--- src/rtl/seq_trigger_pkg.sv ---
// seq_trigger_pkg: shared state encoding and defaults for the sequential trigger
package seq_trigger_pkg;
  typedef enum logic [1:0] {ST_IDLE, ST_ARMED, ST_FIRED} state_t;
  localparam int WIDTH_DEF = 8;
endpackage

--- src/rtl/seq_trigger_match.sv ---
// seq_trigger_match: masked pattern compare with optional change-of-value qualifier
module seq_trigger_match #(
  parameter int WIDTH = 8
) (
  input  logic [WIDTH-1:0] data,
  input  logic [WIDTH-1:0] prev,
  input  logic [WIDTH-1:0] pat,
  input  logic [WIDTH-1:0] mask,
  input  logic             edge_en,
  output logic             hit
);
  assign hit = (((data ^ pat) & mask) == '0) && (!edge_en || data != prev);
endmodule

--- src/rtl/seq_trigger.sv ---
// seq_trigger: multi-stage masked-pattern sequence trigger with repeat counts and timeouts
module seq_trigger
  import seq_trigger_pkg::*;
#(
  parameter int WIDTH  = WIDTH_DEF,
  parameter int STAGES = 4,
  parameter int RPT_W  = 4,
  parameter int TMO_W  = 8,
  parameter int FCNT_W = 8
) (
  input  logic                      clk,
  input  logic                      rst,
  input  logic                      in_valid,
  input  logic [WIDTH-1:0]          in_data,
  input  logic                      cfg_we,
  input  logic [$clog2(STAGES)-1:0] cfg_stage,
  input  logic [WIDTH-1:0]          cfg_pat,
  input  logic [WIDTH-1:0]          cfg_mask,
  input  logic                      cfg_edge,
  input  logic [RPT_W-1:0]          cfg_rpt,
  input  logic [TMO_W-1:0]          cfg_tmo,
  input  logic [$clog2(STAGES)-1:0] cfg_last,
  input  logic                      arm,
  input  logic                      disarm,
  input  logic                      auto_rearm,
  output logic                      triggered,
  output logic                      armed,
  output logic [$clog2(STAGES)-1:0] stage,
  output logic                      cfg_err,
  output logic [WIDTH-1:0]          trig_data,
  output logic [FCNT_W-1:0]         fire_cnt
);
  localparam int SW = $clog2(STAGES);
  state_t state, state_nx;
  logic [WIDTH-1:0] pat_r [STAGES];
  logic [WIDTH-1:0] mask_r [STAGES];
  logic             edge_r [STAGES];
  logic [RPT_W-1:0] rpt_r [STAGES];
  logic [TMO_W-1:0] tmo_r [STAGES];
  logic [SW-1:0]    last_r, last_eff;
  logic [WIDTH-1:0] prev_data;
  logic [RPT_W-1:0] hits, rpt_eff;
  logic [TMO_W-1:0] tmo_cnt;
  logic hit, eval, done, fire, tmo_exp, restart;
  seq_trigger_match #(.WIDTH(WIDTH)) u_match (
    .data(in_data), .prev(prev_data), .pat(pat_r[stage]), .mask(mask_r[stage]),
    .edge_en(edge_r[stage]), .hit(hit)
  );
  always_comb begin
    last_eff = last_r > SW'(STAGES - 1) ? SW'(STAGES - 1) : last_r;
    rpt_eff  = rpt_r[stage] == '0 ? RPT_W'(1) : rpt_r[stage];
    eval     = state == ST_ARMED && in_valid && !arm && !disarm;
    done     = eval && hit && hits + RPT_W'(1) == rpt_eff;
    fire     = done && stage == last_eff;
    tmo_exp  = eval && !done && stage != '0 && tmo_r[stage] != '0 && tmo_cnt + TMO_W'(1) == tmo_r[stage];
    restart  = disarm || arm || (state == ST_FIRED && auto_rearm);
  end
  always_ff @(posedge clk)
    if (rst) state <= ST_IDLE;
    else state <= state_nx;
  always_comb begin
    state_nx = disarm ? ST_IDLE :
               arm ? ST_ARMED :
               state == ST_ARMED ? (fire ? ST_FIRED : ST_ARMED) :
               state == ST_FIRED ? (auto_rearm ? ST_ARMED : ST_FIRED) : ST_IDLE;
  end
  always_comb begin
    armed = state == ST_ARMED;
  end
  always_ff @(posedge clk) begin
    if (rst) begin
      for (int i = 0; i < STAGES; i++) begin
        pat_r[i]  <= '0;
        mask_r[i] <= '0;
        edge_r[i] <= 1'b0;
        rpt_r[i]  <= '0;
        tmo_r[i]  <= '0;
      end
      last_r    <= '0;
      prev_data <= '0;
      stage     <= '0;
      hits      <= '0;
      tmo_cnt   <= '0;
      triggered <= 1'b0;
      cfg_err   <= 1'b0;
      trig_data <= '0;
      fire_cnt  <= '0;
    end else begin
      if (in_valid) prev_data <= in_data;
      cfg_err   <= cfg_we && state != ST_IDLE;
      triggered <= fire;
      if (cfg_we && state == ST_IDLE) begin
        pat_r[cfg_stage]  <= cfg_pat;
        mask_r[cfg_stage] <= cfg_mask;
        edge_r[cfg_stage] <= cfg_edge;
        rpt_r[cfg_stage]  <= cfg_rpt;
        tmo_r[cfg_stage]  <= cfg_tmo;
        last_r            <= cfg_last;
      end
      if (restart || tmo_exp) begin
        stage   <= '0;
        hits    <= '0;
        tmo_cnt <= '0;
      end else if (done) begin
        hits    <= '0;
        tmo_cnt <= '0;
        if (!fire) stage <= stage + SW'(1);
        if (fire) trig_data <= in_data;
        if (fire) fire_cnt <= fire_cnt + FCNT_W'(fire_cnt != '1);
      end else if (eval) begin
        hits    <= hits + RPT_W'(hit);
        tmo_cnt <= tmo_cnt + TMO_W'(stage != '0);
      end
    end
  end
endmodule

--- config.mk ---
export PLATFORM = asap7
export DESIGN_NAME = seq_trigger
export DESIGN_NICKNAME = d
export VERILOG_FILES = /design/src/rtl/seq_trigger_pkg.sv /design/src/rtl/seq_trigger_match.sv /design/src/rtl/seq_trigger.sv
export SDC_FILE = /design/constraint.sdc
export NUM_CORES = 1
export LEC_CHECK = 0
export BUFFER_PORTS_ARGS = -buffer_cell BUFx2_ASAP7_75t_R
export CORE_MARGIN = 3
export CORE_UTILIZATION = 45
export CORNER = TC
export CTS_BUF_LIST = BUFx16f_ASAP7_75t_R
export DETAILED_ROUTE_END_ITERATION = 8
export HOLD_SLACK_MARGIN = 8.0
export PLACE_DENSITY = 0.66
export SYNTH_ARGS = -nofsm -noshare
export SYNTH_HDL_FRONTEND = slang
export SYNTH_SLANG_ARGS = --single-unit
--- constraint.sdc ---
# times in ps, capacitances in fF
create_clock -name clk -period 850 [get_ports clk]
set_input_delay 170 -clock clk [delete_from_list [all_inputs] [get_ports clk]]
set_output_delay 170 -clock clk [all_outputs]
set_load 2 [all_outputs]
# Word level (Yosys, flattened, before mapping)
# Memories as Yosys holds them, arrays and structs flattened. A register that Yosys moved wholly into a read port is not among the register bits.
# Cells that the tools add are included.
[word_totals]
output_inout_bits = 21
memories = 5
mem_bits_ro = 0
reg_bits = 44
latchBits = 0
word_cells = 108
ram_bits = 116
[op_classes]
reduce_logical = 39
muxes = 36
div_mod_pow = 0
eq_ne = 7
n_shift = 0
addsub = 6
n_mul = 0
magnitude_cmp = 0
bitwise = 4
[mem_list]
columns = ["memory", "depth", "word_bits", "read_ports", "rd_ports_with_merged_regs", "write_ports", "line", "text"]
rows = [
  ["mask_r", 4, 8, 1, 1, 4, "seq_trigger.sv:36", "logic [WIDTH-1:0] mask_r [STAGES];"],
  ["pat_r", 4, 8, 1, 1, 4, "seq_trigger.sv:35", "logic [WIDTH-1:0] pat_r [STAGES];"],
  ["tmo_r", 4, 8, 1, 1, 4, "seq_trigger.sv:39", "logic [TMO_W-1:0] tmo_r [STAGES];"],
  ["rpt_r", 4, 4, 1, 1, 4, "seq_trigger.sv:38", "logic [RPT_W-1:0] rpt_r [STAGES];"],
  ["edge_r", 4, 1, 1, 1, 4, "seq_trigger.sv:37", "logic edge_r [STAGES];"],
]
[op_table]
columns = ["cell", "count"]
rows = [
  ["2-bit two-way mux", 19],
  ["8-bit two-way mux", 3],
  ["8-bit OR reduction", 3],
  ["8-bit by 1-bit adder with 8-bit output", 2],
  ["1-bit logical AND", 14],
  ["1-bit two-way mux", 12],
  ["8-bit by 1-bit adder with 8-bit output (second input constant)", 1],
  ["8-bit bitwise AND", 1],
  ["8-bit == test", 1],
  ["8-bit logical NOT", 1],
  ["4-bit two-way mux", 2],
  ["8-bit != test", 1],
  ["8-bit != test (second input constant)", 1],
  ["8-bit nonzero test", 1],
  ["8-bit XOR", 1],
  ["3-bit OR reduction", 2],
  ["4-bit by 1-bit adder with 4-bit output", 1],
  ["4-bit by 1-bit adder with 4-bit output (second input constant)", 1],
  ["4-bit == test", 1],
  ["1-bit logical NOT", 4],
  ["4-bit logical NOT", 1],
  ["1-bit logical OR", 4],
  ["2-bit nonzero test", 2],
  ["2-bit OR reduction", 2],
  ["other kinds (10)", 11],
]

# Logic depth before layout (Yosys ltp)
# Gate-level depths: netlist (run 1).
[logic_depth]
ltp_word = 14
depth_mapped = 13

# Hierarchy
# Synthesis (run 1) repeated with hierarchy kept, for this count alone.
[unflattened]
cells_unflattened = 917
area_unflattened_um2 = 121.043
[by_module_without_submodules]
columns = ["module", "area_per_inst_um2", "n_inst", "cells_per_inst"]
rows = [
  ["seq_trigger", 117.369, 1, 889],
  ["seq_trigger_match", 3.674, 1, 28],
]

# Worst setup path after synthesis (run 1)
# Ideal clock, no wire load.
[synth_path]
path_type = "input -> register"
startpoint = "input in_data[7]"
endpoint = "register fire_cnt[6]"
path_buffers = 3
path_slack_ps = 349.9
arrival_time_ps = 482.3
stages = 11
setup_time_ps = 17.8
required_ps = 832.2
cell_sequence = "BUFx2 > AND2x2 > OA211x2 > OR5x1 > OR3x1 > OAI21x1 > AND4x1 > BUFx3 > BUFx2 > AND4x1 > OA21x2"
[synth_via]
elab_chain_cells = 14
elab_cells_between_ends = 17
classes_between = "1 x eq/ne; 3 x bitwise; 13 x reduce/logical"
[synth_lines]
columns = ["item", "line", "text"]
rows = [
  ["start, declared", "seq_trigger.sv:14", "input logic [WIDTH-1:0] in_data,"],
  ["8-bit XOR", "seq_trigger_match.sv:12", "assign hit = (((data ^ pat) & mask) == '0) && (!edge_en || data != prev);"],
  ["8-bit bitwise AND", "seq_trigger_match.sv:12", ""],
  ["8-bit logical NOT", "seq_trigger_match.sv:12", ""],
  ["1-bit logical AND *", "seq_trigger_match.sv:12", ""],
  ["1-bit logical AND * (2 in a row)", "seq_trigger.sv:53", "done = eval && hit && hits + RPT_W'(1) == rpt_eff;"],
  ["1-bit logical NOT", "seq_trigger.sv:55", "tmo_exp = eval && !done && stage != '0 && tmo_r[stage] != '0 && tmo_cnt + TMO_W'(1) == tmo_r[stage];"],
  ["1-bit logical AND (4 in a row)", "seq_trigger.sv:55", ""],
  ["1-bit logical OR", "seq_trigger.sv:100", "if (restart || tmo_exp) begin"],
  ["1-bit inverter (no line)", "-", ""],
  ["3-bit AND reduction (no line) *", "-", ""],
  ["end signal, assigned", "seq_trigger.sv:109", "if (fire) fire_cnt <= fire_cnt + FCNT_W'(fire_cnt != '1);"],
  ["end, declared", "seq_trigger.sv:31", "output logic [FCNT_W-1:0] fire_cnt"],
]
# Every way passes the cells marked *; elsewhere a longest branch is shown, timed or not.
# A chain may end at the register's enable or synchronous reset.

==> flow_results.xml, run 1 <==
<?xml version="1.0" encoding="UTF-8"?>
<metrics>
  <group name="die">
    <metric name="die_width" unit="um">22.44</metric>
    <metric name="floorplan.io_pins" unit="">69</metric>
    <metric name="start_util" unit="%">45.74</metric>
    <metric name="rows" unit="">60</metric>
    <metric name="fp.coreArea" unit="sq um">265.9</metric>
    <metric name="die-height" unit="um">22.44</metric>
    <metric name="full_die_area" unit="sq um">503.6</metric>
  </group>
  <group name="synth">
    <metric name="ys_seq_area_share" unit="%">38.83</metric>
    <metric name="post_synth_inst_count" unit="">910</metric>
    <metric name="synth_area" unit="sq um">121.6</metric>
    <metric name="syn_nets" unit="">958</metric>
    <metric name="most_common_library_cells_after_synthesis" unit="">DFFHQNx1_ASAP7_75t_R (162), OAI21x1_ASAP7_75t_R (104), OA21x2_ASAP7_75t_R (97)</metric>
    <metric name="synth_largest_type_area_fraction" unit="%">38.83</metric>
    <metric name="ys_seq_elements" unit="">162</metric>
    <metric name="synthesis.area_per_instance" unit="sq um">0.1337</metric>
    <metric name="synth.area.top_cells" unit="">DFFHQNx1_ASAP7_75t_R (39%), OAI21x1_ASAP7_75t_R (10%), OA21x2_ASAP7_75t_R (8.1%)</metric>
    <metric name="post-synth-top-area-cell" unit="">DFFHQNx1_ASAP7_75t_R</metric>
    <metric name="ys_async_sr_fraction" unit="%">0</metric>
    <metric name="synth_warnings" unit="">1</metric>
    <metric name="yosysMostFrequentCell" unit="">DFFHQNx1_ASAP7_75t_R</metric>
    <metric name="leading_register_cell_type_out_of_synthesis" unit="">DFFHQNx1_ASAP7_75t_R</metric>
    <metric name="synthDistinctLibCells" unit="">34</metric>
  </group>
  <group name="routing">
    <metric name="vias" unit="">8153</metric>
    <metric name="m3_length" unit="um">1072</metric>
    <metric name="detailedRoute.firstIterationViolations" unit="">155</metric>
    <metric name="routed_wl" unit="um">2498</metric>
    <metric name="route.detailed.drc" unit="">0</metric>
    <metric name="route.antenna.remaining_nets" unit="">0</metric>
    <metric name="post_drt_via_cell_ratio" unit="">7.663</metric>
    <metric name="m4_wirelength" unit="um">219</metric>
    <metric name="firstDrtPassIters" unit="">4</metric>
    <metric name="m2_length" unit="um">1135</metric>
    <metric name="detail_route.wl_per_cell" unit="um">2.348</metric>
  </group>
  <group name="clock_tree">
    <metric name="tritoncts" unit="">built</metric>
    <metric name="clk-insertion-delay-late" unit="ps">62</metric>
    <metric name="cts.htree.levels" unit="">4</metric>
    <metric name="cts_setup_buffers" unit="">0</metric>
    <metric name="cts_hold_buffers" unit="">0</metric>
    <metric name="cts_inserted_buffers" unit="">17</metric>
    <metric name="postCtsResizedCells" unit="">0</metric>
    <metric name="cts.root.buffer_cell" unit="">BUFx16f_ASAP7_75t_R</metric>
    <metric name="clkSinkCount" unit="">162</metric>
    <metric name="clk_pin_slew_worst_paths" unit="ps">15</metric>
    <metric name="cts_buffer_depth" unit="">2</metric>
  </group>
  <group name="cells_and_area">
    <metric name="multi_input_area" unit="sq um">64.65</metric>
    <metric name="post-route-cell-area" unit="sq um">134.0</metric>
    <metric name="n_fill_cell" unit="">1337</metric>
    <metric name="layout-drive-gt1-share" unit="%">38.88</metric>
    <metric name="number_of_nets_in_the_layout" unit="">979</metric>
    <metric name="area_delta_synth_final" unit="%">10.19</metric>
    <metric name="insertedDiodeCount" unit="">0</metric>
    <metric name="fin_cells" unit="">1064</metric>
    <metric name="layout.area.seq" unit="sq um">47.25</metric>
  </group>
  <group name="sta">
    <metric name="worst-slew-pin-transition" unit="ps">227.7</metric>
    <metric name="slew_headroom" unit="%">28.85</metric>
    <metric name="timing.fmax" unit="GHz">1.819</metric>
    <metric name="rsz_0062_raised_after_global_routing" unit="">no</metric>
    <metric name="setup_viol" unit="">0</metric>
    <metric name="final_max_slew_viol_count" unit="">0</metric>
    <metric name="timing.hold.ws" unit="ps">65.65</metric>
    <metric name="finalSetupTns" unit="ps">0</metric>
    <metric name="maximum_clock_skew_at_final_layout" unit="ps">8.018</metric>
    <metric name="finalCritPeriodShare" unit="%">64.67</metric>
    <metric name="post-route-min-period" unit="ps">549.7</metric>
    <metric name="finalHoldViolCount" unit="">0</metric>
  </group>
  <group name="power">
    <metric name="total_leakage_power" unit="nW">128.5</metric>
    <metric name="fin_total_pwr" unit="uW">597.1</metric>
    <metric name="max-vdd-ir-drop" unit="V">0.002435</metric>
    <metric name="pwr_density_cell" unit="nW/um^2">4455</metric>
  </group>
  <group name="global_route">
    <metric name="global_route_wire_length_before_repair" unit="um">3859</metric>
    <metric name="grt_overflow_total" unit="">0</metric>
    <metric name="maximum_number_of_pins_on_one_net_before_global_route_repair" unit="">59</metric>
    <metric name="grt_pass1_vias" unit="">7163</metric>
    <metric name="groute.usage.overall" unit="%">5.934</metric>
  </group>
  <group name="placed_design">
    <metric name="hpwl" unit="um">1797</metric>
    <metric name="gp_congestion" unit="">0.5245</metric>
    <metric name="portBuffers" unit="">68</metric>
    <metric name="placed_area" unit="sq um">124.6</metric>
    <metric name="placedCellCount" unit="">1032</metric>
  </group>
  <group name="setup_path">
    <metric name="timing.critical_path.from_type" unit="">flop</metric>
    <metric name="cp-end-kind" unit="">flop</metric>
    <metric name="critical_path_peak_fanout" unit="">37</metric>
    <metric name="setup_cp_type" unit="">flop to flop</metric>
    <metric name="crit_required" unit="ps">894</metric>
    <metric name="cp_data_arrival_time" unit="ps">594</metric>
  </group>
  <group name="worst_hold_path">
    <metric name="holdCritPathClass" unit="">flop to flop</metric>
  </group>
  <group name="job">
    <metric name="cap_viol_max_count" unit="">0</metric>
  </group>
  <group name="outcome">
    <metric name="status" unit="">completed</metric>
  </group>
</metrics>
[cell usage in the layout (no fill, tap or decap), types with 4 or more instances in the layout]
master	netlist	routed
INVx1_ASAP7_75t_R	77	77
AO32x1_ASAP7_75t_R	7	7
XOR2x2_ASAP7_75t_R	15	15
AND3x1_ASAP7_75t_R	13	13
BUFx16f_ASAP7_75t_R	0	19
OA21x2_ASAP7_75t_R	97	97
OR3x1_ASAP7_75t_R	27	27
BUFx3_ASAP7_75t_R	3	8
OR2x2_ASAP7_75t_R	20	20
AO21x1_ASAP7_75t_R	40	40
AND2x2_ASAP7_75t_R	10	10
AOI21x1_ASAP7_75t_R	7	7
BUFx2_ASAP7_75t_R	64	67
NOR2x1_ASAP7_75t_R	31	31
NAND2x1_ASAP7_75t_R	59	59
DFFHQNx1_ASAP7_75t_R	162	161
AND4x1_ASAP7_75t_R	17	17
AO221x1_ASAP7_75t_R	5	5
OA211x2_ASAP7_75t_R	79	79
XNOR2x2_ASAP7_75t_R	27	27
OR4x1_ASAP7_75t_R	16	16
AND5x1_ASAP7_75t_R	4	4
OAI21x1_ASAP7_75t_R	104	104
[state kept, by name, summed over array words and instances (netlist names), named ones only]
| name | flops |
|---|---|
| mask_r | 32 |
| pat_r | 32 |
| tmo_r | 32 |
| rpt_r | 16 |
| fire_cnt | 8 |
| prev_data | 8 |
| tmo_cnt | 8 |
| trig_data | 8 |
| edge_r | 4 |
| hits | 4 |
| last_eff | 2 |
| stage | 2 |
| state | 2 |
| cfg_err | 1 |
| triggered | 1 |
[final cells by class]
type / instances / share of cell area (%)
inverter: 79 / 2.600
tap: 120 / 2.611
multi-input combinational: 595 / 48.23
clock inverter: 13 / 2.480
sequential: 162 / 35.26
timing repair buffer: 76 / 4.275
clock buffer: 19 / 4.547
[worst max-delay path, cell delays in order, from the launching register on]
cell	delay, ps
DFFHQNx1_ASAP7_75t_R	49
BUFx3_ASAP7_75t_R	57
INVx2_ASAP7_75t_R	56
OA211x2_ASAP7_75t_R	68
OR4x1_ASAP7_75t_R	45
AO21x1_ASAP7_75t_R	29
AO221x1_ASAP7_75t_R	39
AND4x1_ASAP7_75t_R	62
NAND2x1_ASAP7_75t_R	70
OA211x2_ASAP7_75t_R	43
[cell families (layout without fill, tap and decap cells)]
kind of cell,after synthesis,in the layout,share of synthesized area (%)
flops,162,162,38.83
xor+xnor,42,42,5.538
simple gates,204,204,15.44
buf+inv,153,187,8.019
compound gates,349,349,32.17
[per-layer routing]
| layer | global-route usage, % | share of wire, % | vias to the layer above |
|---|---|---|---|
| M1 | - | - | 3222 |
| M2 | 14.85 | 45 | 4519 |
| M3 | 10.35 | 43 | 362 |
| M4 | 2.281 | 8.8 | 44 |
| M5 | 1.591 | 2.8 | 4 |
| M6 | 0 | 0 | 2 |
| M7 | 0 | 0 | - |
[report_power, final]
| group | internal [mW] | switching (mW) | total (mW) |
|---|---|---|---|
| logic | 0.0326 | 0.0307 | 0.0633 |
| registers | 0.241 | 0.00803 | 0.249 |
| clock network | 0.166 | 0.119 | 0.285 |
[worst paths after layout]
| path | startpoint | depth (start not counted) | slack [ps] | endpoint |
|---|---|---|---|---|
| setup / recovery | flop | 9 | 300 | fire_cnt[4]$_SDFFE_PP0P_ |
| hold / removal | tmo_r[3][0]$_DFFE_PP_ | 2 | 66 | tmo_r[3][0]$_DFFE_PP_ |
| setup reg to reg | flop | 9 | 300 | fire_cnt[4]$_SDFFE_PP0P_ |
| hold reg to reg | tmo_r[3][0]$_DFFE_PP_ | 2 | 66 | tmo_r[3][0]$_DFFE_PP_ |
[stage by stage]
step / util [%] / setup slack, ps
after floorplan: - / 349.9
after global placement: 46.86 / 287.1
after detailed placement: 46.86 / 282.6
after CTS: 50.40 / 301.9
after global routing: 50.40 / 277.3
final: 50.40 / 300.3
No activity file was read; power rests on OpenSTA's default activity.
==> inputs of run 2 (changes only) <==
- PLACE_DENSITY: 0.66 -> 0.69
- clock period: 850 -> 460 ps (I/O delays scaled with it)
==> flow_results.xml, run 2 (same netlist as run 1, synthesis figures left out) <==
<?xml version="1.0" encoding="UTF-8"?>
<metrics>
  <group name="power">
    <metric name="max-vdd-ir-drop" unit="V">0.004167</metric>
    <metric name="pwr_density_cell" unit="nW/um^2">7881</metric>
    <metric name="power.switching_fraction" unit="%">26.17</metric>
    <metric name="power_frac_comb" unit="%">11.1</metric>
    <metric name="switchingPower" unit="uW">276.2</metric>
    <metric name="cell_int_power" unit="uW">778.9</metric>
    <metric name="total_leakage_power" unit="nW">129.6</metric>
    <metric name="p_clk_share" unit="%">45.2</metric>
    <metric name="pwr-share-seq" unit="%">43.6</metric>
  </group>
  <group name="clock_tree">
    <metric name="cts_buffer_depth" unit="">2</metric>
    <metric name="clk_pin_slew_worst_paths" unit="ps">15</metric>
    <metric name="cts.htree.levels" unit="">4</metric>
    <metric name="cts_setup_buffers" unit="">0</metric>
    <metric name="clkSinkCount" unit="">162</metric>
    <metric name="postCtsResizedCells" unit="">0</metric>
    <metric name="tritoncts" unit="">built</metric>
    <metric name="clk-insertion-delay-late" unit="ps">66</metric>
    <metric name="cts_inserted_buffers" unit="">17</metric>
    <metric name="cts.root.buffer_cell" unit="">BUFx16f_ASAP7_75t_R</metric>
    <metric name="cts_hold_buffers" unit="">0</metric>
  </group>
  <group name="sta">
    <metric name="finalCritPeriodShare" unit="%">94.68</metric>
    <metric name="final_max_slew_viol_count" unit="">0</metric>
    <metric name="worst-slew-pin-transition" unit="ps">218.8</metric>
    <metric name="slew_headroom" unit="%">31.63</metric>
    <metric name="finalSetupTns" unit="ps">0</metric>
    <metric name="rsz_0062_raised_after_global_routing" unit="">no</metric>
    <metric name="timing.fmax" unit="GHz">2.296</metric>
    <metric name="finalHoldViolCount" unit="">0</metric>
    <metric name="post-route-min-period" unit="ps">435.5</metric>
    <metric name="maximum_clock_skew_at_final_layout" unit="ps">12.26</metric>
    <metric name="timing.hold.ws" unit="ps">54.49</metric>
    <metric name="setup_viol" unit="">0</metric>
  </group>
  <group name="die">
    <metric name="fp.coreArea" unit="sq um">265.9</metric>
    <metric name="start_util" unit="%">45.74</metric>
    <metric name="full_die_area" unit="sq um">503.6</metric>
    <metric name="die-height" unit="um">22.44</metric>
    <metric name="die_width" unit="um">22.44</metric>
    <metric name="rows" unit="">60</metric>
    <metric name="floorplan.io_pins" unit="">69</metric>
  </group>
  <group name="placed_design">
    <metric name="portBuffers" unit="">68</metric>
    <metric name="gp_congestion" unit="">0.5308</metric>
    <metric name="hpwl" unit="um">1779</metric>
  </group>
  <group name="global_route">
    <metric name="grt_overflow_total" unit="">0</metric>
    <metric name="groute.usage.overall" unit="%">5.741</metric>
    <metric name="grt_pass1_vias" unit="">7147</metric>
    <metric name="maximum_number_of_pins_on_one_net_before_global_route_repair" unit="">58</metric>
    <metric name="global_route_wire_length_before_repair" unit="um">3783</metric>
  </group>
  <group name="cells_and_area">
    <metric name="area_delta_synth_final" unit="%">10.08</metric>
    <metric name="largestRegisters" unit="">mask_r (32), pat_r (32), tmo_r (32)</metric>
    <metric name="insertedDiodeCount" unit="">0</metric>
    <metric name="number_of_nets_in_the_layout" unit="">992</metric>
    <metric name="fin_util" unit="%">50.35</metric>
    <metric name="n_fill_cell" unit="">1346</metric>
    <metric name="layout.cells.most_common" unit="">DFFHQNx1_ASAP7_75t_R</metric>
    <metric name="commonest_cells_after_routing_fill_and_taps_aside" unit="">DFFHQNx1_ASAP7_75t_R (161), OAI21x1_ASAP7_75t_R (104), OA21x2_ASAP7_75t_R (97)</metric>
    <metric name="layout-drive-gt1-share" unit="%">39.71</metric>
  </group>
  <group name="setup_path">
    <metric name="cp-end-kind" unit="">flop</metric>
    <metric name="crit_required" unit="ps">504</metric>
    <metric name="critical_path.cell_chain" unit="">BUFx10, INVx2, AO21x1, XNOR2x2, AO221x1, OR3x2, OR4x1, AOI21x1, AND4x1</metric>
    <metric name="timing.critical_path.slowest_stage_cell" unit="">DFFHQNx2_ASAP7_75t_R</metric>
    <metric name="setup_cp_type" unit="">flop to flop</metric>
    <metric name="critical_path_peak_fanout" unit="">31</metric>
    <metric name="cp_data_arrival_time" unit="ps">479</metric>
    <metric name="timing.critical_path.from_type" unit="">flop</metric>
    <metric name="critPathMaxStageDelay" unit="ps">64</metric>
  </group>
  <group name="routing">
    <metric name="vias" unit="">8193</metric>
    <metric name="post_drt_via_cell_ratio" unit="">7.607</metric>
    <metric name="detailedRoute.firstIterationViolations" unit="">190</metric>
    <metric name="routed_wl" unit="um">2448</metric>
    <metric name="detail_route.wl_per_cell" unit="um">2.273</metric>
    <metric name="route.detailed.drc" unit="">0</metric>
    <metric name="route.antenna.remaining_nets" unit="">0</metric>
    <metric name="firstDrtPassIters" unit="">4</metric>
  </group>
  <group name="worst_hold_path">
    <metric name="holdCritPathClass" unit="">input port to flop</metric>
  </group>
  <group name="outcome">
    <metric name="status" unit="">completed</metric>
  </group>
  <group name="job">
    <metric name="cap_viol_max_count" unit="">0</metric>
  </group>
</metrics>
[run 2: power groups by stage]
stage	combinational [mW]	sequential, mW	clock, mW
after floorplan	0.0980	0.471	0
after global placement	0.117	0.472	0
after detailed placement	0.118	0.472	0
after CTS	0.118	0.461	0.480
after global routing	0.124	0.461	0.492
final	0.118	0.460	0.477
[run 2: metrics by stage]
stage               area [sq um]  std cells  setup slack (ps)  total power, mW
detailed placement         125.9       1045             15.92           0.5900
global placement           125.9       1045             16.12           0.5891
global route               133.9       1077             12.39            1.076
finish                     133.9       1077             24.47            1.055
floorplan                  121.6        910             37.94           0.5688
CTS                        133.9       1077             30.74            1.059
[run 2: critical path: cells and delay by family (launching register included)]
kind                      cells  cell delay (ps)
AOI/OAI and AO/OA             3              103
xor gates and xnor gates      1               35
and+or+nand+nor               3              135
DFF                           1               64
buffers and inverters         2               70
[run 2: layer usage]
layer | track usage [%] | wire [um] | up-vias
M2 | 13.73 | 1042 | 4545
M4 | 2.212 | 224 | 52
M1 | - | - | 3248
M6 | 0 | 0 | 0
M5 | 2.152 | 110 | 0
M3 | 10.09 | 1070 | 348
M7 | 0 | 0 | -
[run 2: path summary, 6_finish.rpt]
kind / end / start / slack (ps) / depth (start not counted)
min reg2reg: tmo_r[3][0]$_DFFE_PP_ / tmo_r[3][0]$_DFFE_PP_ / 66 / 2
max reg2reg: hits[0]$_SDFFE_PP0P_ / flop / 24 / 9
min: tmo_r[2][6]$_SDFFCE_PN0P_ / cfg_tmo[6] / 54 / 2
max: hits[0]$_SDFFE_PP0P_ / flop / 24 / 9
[run 2: final cells by class]
class | instances | area (sq um) | area share [%]
Multi-Input combinational cell | 595 | 64.65 | 48.28
Sequential cell | 162 | 47.25 | 35.29
Timing Repair Buffer | 89 | 7.042 | 5.259
Clock buffer | 17 | 5.453 | 4.072
Tap cell | 120 | 3.499 | 2.613
Inverter | 79 | 3.485 | 2.602
Clock inverter | 15 | 2.522 | 1.884
==> inputs of run 3 (changes only) <==
- CORE_MARGIN: 3 -> 1
==> flow_results.xml, run 3 (same netlist as run 1, synthesis figures left out) <==
<?xml version="1.0" encoding="UTF-8"?>
<metrics>
  <group name="routing">
    <metric name="routed_wl" unit="um">2337</metric>
    <metric name="firstDrtPassIters" unit="">4</metric>
    <metric name="vias" unit="">8188</metric>
    <metric name="post_drt_via_cell_ratio" unit="">7.603</metric>
    <metric name="detail_route.wl_per_cell" unit="um">2.170</metric>
    <metric name="route.antenna.remaining_nets" unit="">0</metric>
    <metric name="route.detailed.drc" unit="">0</metric>
    <metric name="detailedRoute.firstIterationViolations" unit="">150</metric>
  </group>
  <group name="die">
    <metric name="die-height" unit="um">18.44</metric>
    <metric name="fp.coreArea" unit="sq um">265.1</metric>
    <metric name="rows" unit="">60</metric>
    <metric name="full_die_area" unit="sq um">340.1</metric>
    <metric name="start_util" unit="%">45.89</metric>
    <metric name="floorplan.io_pins" unit="">69</metric>
    <metric name="die_width" unit="um">18.44</metric>
  </group>
  <group name="sta">
    <metric name="rsz_0062_raised_after_global_routing" unit="">no</metric>
    <metric name="post-route-min-period" unit="ps">443.6</metric>
    <metric name="final_max_slew_viol_count" unit="">0</metric>
    <metric name="finalCritPeriodShare" unit="%">96.43</metric>
    <metric name="timing.fmax" unit="GHz">2.254</metric>
    <metric name="slew_headroom" unit="%">46.92</metric>
    <metric name="setup_viol" unit="">0</metric>
    <metric name="finalHoldViolCount" unit="">0</metric>
    <metric name="maximum_clock_skew_at_final_layout" unit="ps">8.354</metric>
    <metric name="worst-slew-pin-transition" unit="ps">169.9</metric>
    <metric name="finalSetupTns" unit="ps">0</metric>
  </group>
  <group name="power">
    <metric name="max-vdd-ir-drop" unit="V">0.004410</metric>
    <metric name="total_leakage_power" unit="nW">130.4</metric>
    <metric name="pwr_density_cell" unit="nW/um^2">7928</metric>
    <metric name="fin_total_pwr" unit="mW">1.065</metric>
  </group>
  <group name="cells_and_area">
    <metric name="layout.cells.most_common" unit="">DFFHQNx1_ASAP7_75t_R</metric>
    <metric name="insertedDiodeCount" unit="">0</metric>
    <metric name="area_delta_synth_final" unit="%">10.44</metric>
    <metric name="layout-drive-gt1-share" unit="%">39.71</metric>
    <metric name="fin_cells" unit="">1077</metric>
    <metric name="commonest_cells_after_routing_fill_and_taps_aside" unit="">DFFHQNx1_ASAP7_75t_R (161), OAI21x1_ASAP7_75t_R (104), OA21x2_ASAP7_75t_R (97)</metric>
    <metric name="n_fill_cell" unit="">1337</metric>
    <metric name="number_of_nets_in_the_layout" unit="">992</metric>
    <metric name="largestRegisters" unit="">mask_r (32), pat_r (32), tmo_r (32)</metric>
  </group>
  <group name="job">
    <metric name="cap_viol_max_count" unit="">0</metric>
  </group>
  <group name="clock_tree">
    <metric name="clkSinkCount" unit="">162</metric>
    <metric name="cts.htree.levels" unit="">4</metric>
    <metric name="clk-insertion-delay-late" unit="ps">63</metric>
    <metric name="cts.root.buffer_cell" unit="">BUFx16f_ASAP7_75t_R</metric>
    <metric name="cts_hold_buffers" unit="">0</metric>
    <metric name="cts_buffer_depth" unit="">2</metric>
    <metric name="cts_inserted_buffers" unit="">17</metric>
    <metric name="postCtsResizedCells" unit="">0</metric>
    <metric name="clk_pin_slew_worst_paths" unit="ps">16</metric>
    <metric name="cts_setup_buffers" unit="">0</metric>
    <metric name="tritoncts" unit="">built</metric>
  </group>
  <group name="worst_hold_path">
    <metric name="holdCritPathClass" unit="">input port to flop</metric>
  </group>
  <group name="placed_design">
    <metric name="gp_congestion" unit="">0.5393</metric>
    <metric name="placedCellCount" unit="">1045</metric>
    <metric name="portBuffers" unit="">68</metric>
    <metric name="hpwl" unit="um">1662</metric>
  </group>
  <group name="global_route">
    <metric name="use_m3" unit="%">15.25</metric>
    <metric name="grt_overflow_total" unit="">0</metric>
    <metric name="maximum_number_of_pins_on_one_net_before_global_route_repair" unit="">59</metric>
    <metric name="use_m2" unit="%">21.97</metric>
    <metric name="grt_pass1_vias" unit="">7382</metric>
    <metric name="global_route_wire_length_before_repair" unit="um">3724</metric>
    <metric name="groute.usage.overall" unit="%">8.394</metric>
    <metric name="grt.m4_usage" unit="%">2.304</metric>
    <metric name="grt_busiest_layer" unit="">M2</metric>
  </group>
  <group name="setup_path">
    <metric name="cp-end-kind" unit="">flop</metric>
    <metric name="timing.critical_path.from_type" unit="">flop</metric>
    <metric name="critical_path_peak_fanout" unit="">22</metric>
    <metric name="setup_cp_type" unit="">flop to flop</metric>
    <metric name="cp_data_arrival_time" unit="ps">491</metric>
    <metric name="crit_required" unit="ps">507</metric>
  </group>
  <group name="outcome">
    <metric name="status" unit="">completed</metric>
  </group>
</metrics>
-- run 3: cell types whose count changed in the layout (fill, tap and decap cells not counted), sizes merged --
cell,before,now
INV,89,88
CKINVDC,5,6
-- run 3: worst paths after layout --
check,cells after the start,end,slack [ps],startpoint
min,2,pat_r[2][1]$_SDFFCE_PN0P_,57,cfg_pat[1]
max,10,fire_cnt[7]$_SDFFE_PP0P_,16,flop
min reg2reg,2,tmo_r[3][5]$_DFFE_PP_,66,tmo_r[3][5]$_DFFE_PP_
max reg2reg,10,fire_cnt[7]$_SDFFE_PP0P_,16,flop
-- run 3: final cells by class --
type	instances	area (sq um)	share of cell area, %
clock buffer	17	5.453	4.059
inverter	79	3.485	2.594
sequential	162	47.25	35.17
timing repair buffer	89	7.159	5.329
clock inverter	15	2.843	2.116
multi-input combinational	595	64.65	48.12
tap	120	3.499	2.605
-- run 3: critical path, cell delays in order (launching register included) --
cell and delay [ps]:
DFFHQNx2_ASAP7_75t_R 94, BUFx6f_ASAP7_75t_R 42, OR2x2_ASAP7_75t_R 31, OAI21x1_ASAP7_75t_R 10, AO21x1_ASAP7_75t_R 29, AND4x1_ASAP7_75t_R 37, AO221x1_ASAP7_75t_R 32, AND4x1_ASAP7_75t_R 51
BUFx3_ASAP7_75t_R 39, AND4x1_ASAP7_75t_R 35, OA21x2_ASAP7_75t_R 22
-- run 3: per-layer routing --
metal	share of wire [%]	routed length [um]
M7	0	0
M6	0	0
M5	1.9	45
M4	8.5	198
M3	45	1043
M2	45	1048
-- run 3: metrics by stage --
stage	util (%)	hold slack [ps]	cell area (sq um)	setup WS (ps)
2_1_floorplan	-	63.64	121.6	37.94
3_3_place_gp	47.55	65.81	126.0	17.17
3_5_place_dp	47.55	65.96	126.0	15.51
4_1_cts	50.68	52.79	134.3	21.66
5_1_grt	50.68	54.16	134.3	3.812
6_report	50.68	56.78	134.3	16.42
-- run 3: where the power goes --
part	total (mW)	switching (mW)	internal, mW	leakage [nW]
logic	0.118	0.0569	0.0610	83.4
clock network	0.487	0.211	0.275	10.9
registers	0.460	0.0149	0.446	36.1
total	1.07	0.283	0.782	130
